$ cat config.mk
export PLATFORM = ihp-sg13g2
export DESIGN_NAME = inst_fetch
export DESIGN_NICKNAME = d
export VERILOG_FILES = /design/src/rtl/inst_fetch_pkg.sv /design/src/rtl/inst_fetch_fifo.sv /design/src/rtl/inst_fetch.sv
export SDC_FILE = /design/constraint.sdc
export NUM_CORES = 1
export LEC_CHECK = 0
export BUFFER_PORTS_ARGS = -buffer_cell sg13g2_buf_2
export CAP_MARGIN = 30
export CORE_MARGIN = 20
export CORE_UTILIZATION = 57
export DETAILED_ROUTE_END_ITERATION = 8
export PLACE_DENSITY = 0.85
export SYNTH_ARGS = -nofsm -noshare
export SYNTH_HDL_FRONTEND = slang
export SYNTH_SLANG_ARGS = --single-unit
$ cat constraint.sdc
create_clock -name clk -period 2.97 [get_ports clk]
set_input_delay 0.891 -clock clk [delete_from_list [all_inputs] [get_ports clk]]
set_output_delay 0.891 -clock clk [all_outputs]
set_load 0.02 [all_outputs]
$ cat src/rtl/inst_fetch_pkg.sv
// inst_fetch_pkg: shared core constants and the fetch FSM state encoding.
package inst_fetch_pkg;
    localparam int INST_WIDTH = 32;
    localparam int INST_MEM_ADDR = 9;
    localparam logic [INST_MEM_ADDR-1:0] INST_MEM_START = '0;
    typedef enum logic [1:0] {IDLE, RUN, DRAIN} fetch_state_e;
endpackage

$ cat src/rtl/inst_fetch_fifo.sv
// fetch_fifo: circular instruction buffer with push/pop/flush and occupancy count.
module fetch_fifo #(
    parameter int WIDTH = 41,
    parameter int DEPTH = 2
) (
    input  logic                         clk,
    input  logic                         reset,
    input  logic                         push,
    input  logic                         pop,
    input  logic                         flush,
    input  logic [WIDTH-1:0]             din,
    output logic [WIDTH-1:0]             dout,
    output logic [$clog2(DEPTH+1)-1:0]   count
);
    localparam int PW = $clog2(DEPTH);
    localparam int CW = $clog2(DEPTH+1);

    logic [WIDTH-1:0] mem_q [DEPTH];
    logic [PW-1:0] wr_ptr_q, wr_ptr_d, rd_ptr_q, rd_ptr_d;
    logic [CW-1:0] count_q, count_d;

    always_comb begin
        wr_ptr_d = flush ? '0 : push ? (wr_ptr_q == PW'(DEPTH-1) ? '0 : wr_ptr_q + 1'b1) : wr_ptr_q;
        rd_ptr_d = flush ? '0 : pop ? (rd_ptr_q == PW'(DEPTH-1) ? '0 : rd_ptr_q + 1'b1) : rd_ptr_q;
        count_d = flush ? '0 : count_q + CW'(push) - CW'(pop);
    end

    always_ff @(posedge clk or negedge reset) begin
        if (!reset) begin
            wr_ptr_q <= '0;
            rd_ptr_q <= '0;
            count_q <= '0;
        end else begin
            wr_ptr_q <= wr_ptr_d;
            rd_ptr_q <= rd_ptr_d;
            count_q <= count_d;
        end
    end

    always_ff @(posedge clk) begin
        if (push)
            mem_q[wr_ptr_q] <= din;
    end

    assign dout = count_q != '0 ? mem_q[rd_ptr_q] : '0;
    assign count = count_q;
endmodule

$ cat src/rtl/inst_fetch.sv
// inst_fetch: instruction fetch engine with credit-limited reads into an output FIFO.
// Define INST_FETCH_REDIRECT_EN to enable redirect flushing; otherwise redirect is ignored.
module inst_fetch
    import inst_fetch_pkg::*;
#(
    parameter int FIFO_DEPTH = 2
) (
    input  logic                     clk,
    input  logic                     reset,
    input  logic                     start,
    input  logic [INST_MEM_ADDR-1:0] start_pc,
    input  logic                     stop,
    input  logic                     redirect,
    input  logic [INST_MEM_ADDR-1:0] redirect_pc,
    output logic                     imem_rd_en,
    output logic [INST_MEM_ADDR-1:0] imem_addr,
    input  logic [INST_WIDTH-1:0]    imem_data,
    output logic [INST_WIDTH-1:0]    inst_out,
    output logic [INST_MEM_ADDR-1:0] inst_pc,
    output logic                     inst_valid,
    input  logic                     inst_ready,
    output logic                     busy
);
    localparam int CW = $clog2(FIFO_DEPTH+1);

    fetch_state_e state_q, state_d;
    logic [INST_MEM_ADDR-1:0] pc_q, pc_d, flight_pc_q, flight_pc_d;
    logic flight_q, flight_d;
    logic flush, pop, push;
    logic [CW-1:0] count;
    logic [CW:0] occ;

`ifdef INST_FETCH_REDIRECT_EN
    assign flush = redirect && state_q != IDLE;
`else
    logic unused_redirect;
    assign flush = 1'b0;
    assign unused_redirect = ^{redirect, redirect_pc};
`endif

    // occ counts entries that will occupy the buffer after this cycle's pop, including the in-flight read
    always_comb begin
        pop = inst_valid && inst_ready;
        push = flight_q && !flush;
        occ = {1'b0, count} - (CW+1)'(pop) + (CW+1)'(flight_q);
        imem_rd_en = state_q == RUN && !stop && !flush && occ < (CW+1)'(FIFO_DEPTH);
        imem_addr = pc_q;
        flight_d = imem_rd_en;
        flight_pc_d = pc_q;
        pc_d = (state_q == IDLE && start) ? start_pc
             : flush ? redirect_pc
             : imem_rd_en ? pc_q + 1'b1 : pc_q;
        state_d = flush ? (stop ? IDLE : RUN)
                : (state_q == IDLE && start) ? RUN
                : (state_q == RUN && stop) ? DRAIN
                : (state_q == DRAIN && occ == '0) ? IDLE : state_q;
    end

    always_ff @(posedge clk or negedge reset) begin
        if (!reset) begin
            state_q <= IDLE;
            pc_q <= INST_MEM_START;
            flight_q <= 1'b0;
            flight_pc_q <= '0;
        end else begin
            state_q <= state_d;
            pc_q <= pc_d;
            flight_q <= flight_d;
            flight_pc_q <= flight_pc_d;
        end
    end

    fetch_fifo #(.WIDTH(INST_MEM_ADDR + INST_WIDTH), .DEPTH(FIFO_DEPTH)) u_fifo (
        .clk(clk),
        .reset(reset),
        .push(push),
        .pop(pop),
        .flush(flush),
        .din({flight_pc_q, imem_data}),
        .dout({inst_pc, inst_out}),
        .count(count)
    );

    assign inst_valid = count != '0;
    assign busy = state_q != IDLE;
endmodule
==> flow_metrics.tcl, run 1 <==
set metrics [dict create \
    status "complete, but fails checks" \
    violations "fanout limit" \
    final_cell_mix "107 x dfrbpq_1, 98 x buf_2, 83 x mux2_1" \
    pwr_density_cell_nw_per_um2 511 \
    min_period_ns 2.42 \
    cp_data_required_time_ns 2.08 \
    fill_cells 652 \
    floorplan.io_pins 109 \
    leakagePower_nw 340 \
    drt-wirelength-per-cell_um 24.2 \
    clock_path_buffers 2 \
    grt.overflow.total 0 \
    grt_pass1_wl_um 24200 \
    nWellTaps 0 \
    synth.ff_latch_count 107 \
    port_buffers 98 \
    critPathMaxFanout 8 \
    cp_data_arrival_time_ns 1.53 \
    final-hold-violation-count 0 \
    die_height_um 165 \
    clock_transition_at_the_registers_of_the_reported_paths_ns 0.04 \
    drcViolationCount 0 \
    post_synth_instance_area_um2 8890 \
    final.setup_skew_ns 0.00317 \
    drt-total-wl_um 15300 \
    grt_start_max_net_pins 17 \
    final_common_cell "dfrbpq_1" \
    critPathKind "in2out" \
    design.die.area_um2 27200 \
    synth.yosys.warnings 1 \
    die_w_um 165 \
    final_antenna_net_count 0 \
    critPathCaptureType "primary output" \
    actual_transition_at_the_worst_max_transition_pin_ns 0.315 \
    cts_max_level 4 \
    cts_sinks 107 \
    coreArea_um2 15000 \
    antenna_violations_before_repair 0 \
    synth_seq_area_share_pct 58.9 \
    num-nets-final 686 \
    insertedDiodeCount 0 \
    timing.max_cap.violations 0 \
    floorplan.initialDensity_pct 59.1 \
    core.rowCount 32 \
    detailedRoute.firstIterationViolations 111 \
    share_of_final_layout_standard_cells_stronger_than_drive_strength_1_pct 19.3 \
    relSlewSlack_pct 87.4 \
    post_cts.resized_instances 0 \
    cts_hold_buffers_added 0 \
    cts_buffers 17 \
    final_setup_tns_ns 0 \
    rrSetupSlack_ns 1.39 \
    worst_hold_path_type "reg2reg" \
    total_global_route_track_usage_pct 7.91 \
    place.detailed.hpwl_um 12200 \
    layout-area-overhead-vs-synth_pct 20.9 \
    min_period_over_period_pct 81.6 \
    dominantRegCellSynth "dfrbpq_1" \
    number_of_global_route_vias_before_repair 3759 \
    drv_fanout 1 \
    synth_cell_types 30 \
    routed_via_density 5.37 \
    setup_violations 0 \
    finalMaxSlewViolations 0 \
    number_of_vias_in_the_routed_layout 3399 \
    finalWeightedCongestion 0.505 \
    crit_path_start_kind "primary input" \
    drtPass1Iterations 4 \
    root_buffer "buf_4" \
    postSynthCellCount 425 \
    vdd_drop_max_mv 8.07 \
    avgSynthCellArea_um2 20.9 \
    tritoncts_clock_tree "done" \
    rsz0062_at_grt "no" \
    hold-worst-slack_ns 0.241 \
    clock_latency_late_sink_ns 0.33 \
    peak_clock_frequency_supported_by_timing_mhz 413 \
    post-cts-setup-buffers 0 \
]
-- final timing paths --
path / start / end / cells after the start
max: inst_ready / imem_rd_en / 6
min: imem_addr[4] / flight_pc_q[4] / 0
max reg2reg: flight_q / u_fifo.mem_q[0][25] / 5
min reg2reg: imem_addr[4] / flight_pc_q[4] / 0
max in group asynchronous: reset / u_fifo.rd_ptr_q / 2
min in group asynchronous: reset / state_q[0] / 1
-- flip-flops by register name (all words and copies together) (netlist names) --
register,count
state_q,2
flight_q,1
flight_pc_q,9
u_fifo.mem_q,82
u_fifo.count,2
u_fifo.wr_ptr_q,1
u_fifo.rd_ptr_q,1
imem_addr,9
-- critical path, stage by stage --
cell	delay, ns
buf_2	0.08
inv_1	0.06
a21oi_2	0.14
o21ai_1	0.19
inv_1	0.07
buf_2	0.11
-- power breakdown --
part / internal (W) / switching, W
combinational: 0.000794 / 0.000783
sequential: 0.00290 / 0.000276
clock: 0.000411 / 0.000328
-- synth_stat cells (2+ instances only) --
library cell / n / share of area (%)
and3_1: 2 / 0.29
a21oi_2: 2 / 0.33
nor2b_1: 6 / 0.61
xnor2_1: 2 / 0.33
nand3_1: 3 / 0.31
buf_1: 21 / 1.7
nor2_1: 8 / 0.65
inv_1: 5 / 0.31
xor2_1: 8 / 1.3
and2_1: 4 / 0.41
a21oi_1: 44 / 4.5
nand2b_1: 41 / 4.2
o21ai_1: 19 / 1.9
dfrbpq_1: 107 / 59
buf_16: 2 / 1.0
buf_2: 5 / 0.51
mux2_1: 83 / 17
nand2_1: 51 / 4.2
-- area by class of cell --
class	count	area (um2)	share of cell area (%)
inverters	6	34.5	0.321
tie cells	82	595	5.53
repair buffers	133	1140	10.6
flip-flops and latches	107	5240	48.7
clock buffers	17	392	3.64
multi-input cells	283	3320	30.9
clock inverters	5	27.2	0.253
-- layer usage --
metal	vias up	global-route usage, %	routed length [um]
Metal1	1856	-	-
Metal2	1489	21.0	8850
Metal3	54	11.6	6190
Metal4	0	0.119	271
Metal5	-	0	0
-- cells by family after synthesis --
family          count (synthesis)  synth area share (%)
xor+xnor                       10                  1.63
flops                         107                  58.9
buf+inv                        34                  3.63
simple gates                  125                  12.0
mux                            83                  16.9
compound gates                 65                  6.75
other cells                     1                0.0816
-- stage by stage --
step                      instance area (um2)  utilization [%]  setup slack (ns)  power [W]  std cells
after floorplan                          9480                -             0.794    0.00425        506
after global placement                  10300             68.7             0.599    0.00469        611
after detailed placement                10300             68.7             0.566    0.00478        611
after CTS                               10800             71.5             0.519    0.00554        633
after global routing                    10800             71.5             0.398    0.00578        633
final                                   10800             71.5             0.547    0.00549        633
Note: power is estimated with default switching activity, not from simulation.
==> inputs of run 2 (changes only) <==
CORE_UTILIZATION = 50   (was 57)
PLACE_DENSITY = 0.78   (was 0.85)
clock period = 2.1 ns   (was 2.97 ns; I/O delays follow)
==> flow_metrics.tcl, run 2 (synthesized netlist as in run 1, its figures left out) <==
set metrics [dict create \
    drv_fanout 1 \
    port_buffers 98 \
    vdd_drop_max_mv 12.1 \
    clock_path_buffers 2 \
    critPathCaptureType "primary output" \
    number_of_vias_in_the_routed_layout 3428 \
    regArea_um2 5240 \
    routed-wl-metal3_um 6520 \
    pwr_density_cell_nw_per_um2 721 \
    crit_path_start_kind "flip-flop" \
    layout-area-overhead-vs-synth_pct 21.6 \
    hold-worst-slack_ns 0.239 \
    num-nets-final 689 \
    design.die.area_um2 30100 \
    leakagePower_nw 456 \
    actual_transition_at_the_worst_max_transition_pin_ns 0.376 \
    rsz0062_at_grt "no" \
    cts_max_level 4 \
    final_common_cell "dfrbpq_1" \
    root_buffer "buf_4" \
    cts_buffers 17 \
    routed_via_density 5.39 \
    peak_clock_frequency_supported_by_timing_mhz 525 \
    fill_cells 870 \
    drcViolationCount 0 \
    cts_hold_buffers_added 0 \
    largest_register_ffs 82 \
    groute.layer.metal2.usage_pct 18.5 \
    worst_r2r_startpoint "flight_q" \
    final.setup_skew_ns 0.00273 \
    finalMaxSlewViolations 0 \
    insertedDiodeCount 0 \
    rrSetupSlack_ns 0.73 \
    whs_endpoint "flight_pc_q[4]" \
    worst_hold_path_type "reg2reg" \
    timing.max_cap.violations 0 \
    core.rowCount 34 \
    layout.cell_area.non_filler_um2 10800 \
    final-hold-violation-count 0 \
    grt_pass1_wl_um 24300 \
    clock_latency_late_sink_ns 0.34 \
    drt-total-wl_um 15300 \
    number_of_global_route_vias_before_repair 3666 \
    reg2regPathDepth 4 \
    min_period_ns 1.90 \
    cts_sinks 107 \
    share_of_final_layout_standard_cells_stronger_than_drive_strength_1_pct 20.3 \
    holdCritStartpoint "imem_addr[4]" \
    nWellTaps 0 \
    detailedRoute.firstIterationViolations 126 \
    finalWeightedCongestion 0.544 \
    die_w_um 173 \
    final_antenna_net_count 0 \
    drtPass1Iterations 5 \
    metal3_usage_pct 10.6 \
    wl_metal2_um 8630 \
    post_dp_cell_area_um2 10400 \
    place.detailed.hpwl_um 12000 \
    final_cell_mix "107 x dfrbpq_1, 101 x buf_2, 83 x mux2_1" \
    r2r-end "u_fifo.mem_q[0][11]" \
    relSlewSlack_pct 85.0 \
    total_global_route_track_usage_pct 7.03 \
    hold_path_depth 0 \
    status "complete, but fails checks" \
    coreArea_um2 17100 \
    cp_data_required_time_ns 1.47 \
    antenna_violations_before_repair 0 \
    drt-wirelength-per-cell_um 24.1 \
    cp_data_arrival_time_ns 1.27 \
    grt_util_metal4_pct 0 \
    violations "fanout limit" \
    route.metal4.wl_um 187 \
    max_flop_register "u_fifo.mem_q" \
    grt_start_max_net_pins 17 \
    setup_violations 0 \
    grt.overflow.total 0 \
    floorplan.io_pins 109 \
    critPathKind "reg2out" \
    min_period_over_period_pct 90.7 \
    top_usage_layer "Metal2" \
    critPathMaxFanout 8 \
    floorplan.initialDensity_pct 52.0 \
    final_setup_tns_ns 0 \
    clock_transition_at_the_registers_of_the_reported_paths_ns 0.04 \
    tritoncts_clock_tree "done" \
    multiInputGateArea_um2 3330 \
    die_height_um 173 \
]
-- run 2: layout make-up --
| class | instances | share of cell area, % |
|---|---|---|
| flip-flops and latches | 107 | 48.5 |
| multi-input cells | 283 | 30.7 |
| repair buffers | 136 | 11.1 |
| tie cells | 82 | 5.50 |
| clock buffers | 17 | 3.62 |
| inverters | 6 | 0.319 |
| clock inverters | 5 | 0.252 |
-- run 2: worst max path at each step --
stage,cells after the start,start,end,slack [ns]
floorplan,4,inst_ready,imem_rd_en,0.45
global placement,6,inst_ready,imem_rd_en,0.25
detailed placement,6,inst_ready,imem_rd_en,0.23
CTS,4,u_fifo.count[1],inst_pc[4],0.06
global route,5,u_fifo.rd_ptr_q,inst_out[22],0.04
finish,5,u_fifo.rd_ptr_q,inst_out[29],0.20
-- run 2: report_power, final --
group	switching [W]	total, W	internal [W]
Sequential	0.000390	0.00449	0.00410
Clock	0.000470	0.00105	0.000582
Combinational	0.00110	0.00226	0.00116
Total	0.00196	0.00780	0.00584
-- run 2: worst max-delay path, stage by stage, from the launching register on --
cell and delay, ns:
dfrbpq_1 0.27, buf_1 0.20, buf_1 0.18, nand2_1 0.08, a21oi_1 0.09, buf_2 0.12
-- run 2: what timing repair did --
| action | CTS | global route |
|---|---|---|
| hold endpoints to repair | 0 | 0 |
| setup endpoints to repair | 0 | 28 |
| resized for setup | 0 | 1 |
| setup buffers | 0 | 0 |
-- run 2: metal layers --
layer / part of all wire, % / up-vias
Metal2: 56 / 1528
Metal5: 0.013 / -
Metal3: 42 / 34
Metal1: - / 1862
Metal4: 1.2 / 4
-- run 2: stage by stage --
stage,util (%),total power [W],worst slack [ns],instances
2_1_floorplan,-,0.00602,0.446,506
3_3_place_gp,60.8,0.00670,0.246,614
3_5_place_dp,60.8,0.00680,0.233,614
4_1_cts,63.3,0.00787,0.0559,636
5_1_grt,63.3,0.00822,0.0375,636
6_report,63.3,0.00780,0.196,636
==> inputs of run 3 (changes only) <==
SYNTH_HIERARCHICAL = 1   (was not set)
==> flow_metrics.tcl, run 3 <==
set metrics [dict create \
    status "complete, but fails checks" \
    violations "fanout limit" \
    final_setup_tns_ns 0 \
    finalWeightedCongestion 0.529 \
    cts_buffers 17 \
    clock_transition_at_the_registers_of_the_reported_paths_ns 0.04 \
    root_buffer "buf_4" \
    hold_path_depth 0 \
    clock_path_buffers 2 \
    fin_util_pct 61.2 \
    nWellTaps 0 \
    max_flop_register "u_fifo/mem_q" \
    route.top_layer_used "Metal4" \
    antenna_violations_before_repair 0 \
    synth_xor_area_share_pct 0.793 \
    critPathKind "reg2out" \
    proportion_of_netlist_area_held_by_the_largest_area_contributor_pct 57.3 \
    final_common_cell "dfrbpq_1" \
    floorplan.initialDensity_pct 51.3 \
    clock_latency_late_sink_ns 0.33 \
    place.detailed.hpwl_um 12100 \
    ys_top_cells_by_count "107 x dfrbpq_1, 82 x mux2_1, 49 x nand2_1" \
    cts_max_level 4 \
    wl_metal2_um 8510 \
    share_of_final_layout_standard_cells_stronger_than_drive_strength_1_pct 19.4 \
    worst_hold_path_type "reg2reg" \
    routed-wl-metal3_um 6740 \
    drt-wirelength-per-cell_um 23.6 \
    worst_r2r_startpoint "flight_q" \
    grt_pass1_wl_um 24800 \
    tritoncts_clock_tree "done" \
    synth_cell_types 30 \
    number_of_global_route_vias_before_repair 3844 \
    timing.max_cap.violations 0 \
    detailedPlace.worstSlack_ns 0.273 \
    design.die.area_um2 30700 \
    post_synth_and_or_nand_nor_area_fraction_pct 13.4 \
    grt_start_max_net_pins 17 \
    relSlewSlack_pct 90.0 \
    min_period_ns 1.93 \
    setup_slack_ns 0.172 \
    drtPass1Iterations 4 \
    route.metal4.wl_um 210 \
    postSynthCellCount 431 \
    coreArea_um2 17800 \
    final_antenna_net_count 0 \
    actual_transition_at_the_worst_max_transition_pin_ns 0.250 \
    leakagePower_nw 496 \
    pwr_density_cell_nw_per_um2 706 \
    post-cts-setup-buffers 0 \
    rrSetupSlack_ns 0.78 \
    drt-total-wl_um 15500 \
    grt.overflow.total 0 \
    synth_seq_area_share_pct 57.3 \
    main_combinational_cell_family_by_area_after_synthesis "multiplexers" \
    drv_fanout 1 \
    finalMaxSlewViolations 0 \
    synth.area.mux_share_pct 16.5 \
    r2r-end "u_fifo/mem_q[0][36]" \
    reg2regPathDepth 5 \
    final-hold-violation-count 0 \
    cts_sinks 107 \
    insertedDiodeCount 0 \
    core.rowCount 35 \
    crit_path_start_kind "flip-flop" \
    yosys-top-cells-area "dfrbpq_1 57%, mux2_1 16%, nand2b_1 4.4%" \
    post_synth_instance_area_um2 9150 \
    peak_clock_frequency_supported_by_timing_mhz 519 \
    layout.cells.non_filler 654 \
    setup_violations 0 \
    critPathCapture "inst_out[16]" \
    largest_register_ffs 82 \
    routed_via_density 5.42 \
    number_of_vias_in_the_routed_layout 3545 \
    port_buffers 98 \
    synth.yosys.warnings 4 \
    synth.ff_latch_count 107 \
    vdd_drop_max_mv 7.85 \
    detailedRoute.firstIterationViolations 125 \
    cp_data_required_time_ns 1.47 \
    floorplan.io_pins 109 \
    post-synth-top-count-cell "dfrbpq_1" \
    min_period_over_period_pct 91.8 \
    final_cell_mix "107 x dfrbpq_1, 101 x buf_2, 82 x mux2_1, 82 x tiehi, 49 x nand2_1" \
    critPathCaptureType "primary output" \
    final.setup_skew_ns 0.00272 \
    die_w_um 175 \
    layout-area-overhead-vs-synth_pct 19.4 \
    die_height_um 175 \
    synthDominantAreaCellType "dfrbpq_1" \
    total_global_route_track_usage_pct 6.97 \
    share_of_the_synthesized_area_in_compound_gates_ao_oa_aoi_oai_pct 6.05 \
    rsz0062_at_grt "no" \
    cp_data_arrival_time_ns 1.30 \
    avgSynthCellArea_um2 21.2 \
    drcViolationCount 0 \
    critPathMaxFanout 8 \
    num-nets-final 707 \
    dominantRegCellSynth "dfrbpq_1" \
    cp-startpoint "u_fifo/rd_ptr_q" \
    placedCellCount 632 \
]
run 3: layer usage:
layer / vias to the layer above / global-route usage (%)
Metal1: 1915 / -
Metal2: 1567 / 17.8
Metal3: 63 / 10.9
Metal4: 0 / 0
Metal5: - / 0
run 3: final cells by class:
type                            instances  area, um2
Fill cell                             915       6920
Sequential cell                       107       5240
Multi-Input combinational cell        291       3360
Timing Repair Buffer                  141       1220
Tie cell                               87        631
Clock buffer                           17        392
Inverter                                6       45.4
Clock inverter                          5       27.2
run 3: worst min-delay path by stage:
stage | from | endpoint | slack [ns]
2_1_floorplan | imem_addr[8] | flight_pc_q[8] | 0.28
3_3_place_gp | imem_addr[8] | flight_pc_q[8] | 0.24
3_5_place_dp | imem_addr[8] | flight_pc_q[8] | 0.25
4_1_cts | imem_addr[8] | flight_pc_q[8] | 0.26
5_1_grt | imem_addr[8] | flight_pc_q[8] | 0.27
6_report | imem_addr[8] | flight_pc_q[8] | 0.26
run 3: power by group:
| part | internal, W | total (W) | switching [W] |
|---|---|---|---|
| clock | 0.000582 | 0.00105 | 0.000465 |
| combinational | 0.00110 | 0.00218 | 0.00108 |
| sequential | 0.00409 | 0.00449 | 0.000397 |
run 3: cells by family after synthesis:
family | after synthesis
mux | 83
simple gates | 145
compound gates | 58
buf+inv | 31
xor+xnor | 5
flops | 107
other cells | 2
run 3: what timing repair did:
action	in CTS	in global routing
hold buffers	0	0
gates resized for setup	0	2
endpoints found under the setup margin	0	23
run 3: critical path: stages, from the launching register on:
cell,delay (ns)
dfrbpq_1,0.29
buf_1,0.20
buf_1,0.19
nand2b_1,0.11
a21oi_1,0.07
buf_2,0.11
run 3: through the flow:
step	power (W)	cell area, um2	hold slack, ns
2_1_floorplan	0.00605	9770	0.279
4_1_cts	0.00777	10900	0.261
3_5_place_dp	0.00671	10500	0.249
5_1_grt	0.00811	10900	0.271
3_3_place_gp	0.00661	10500	0.240
6_report	0.00771	10900	0.257
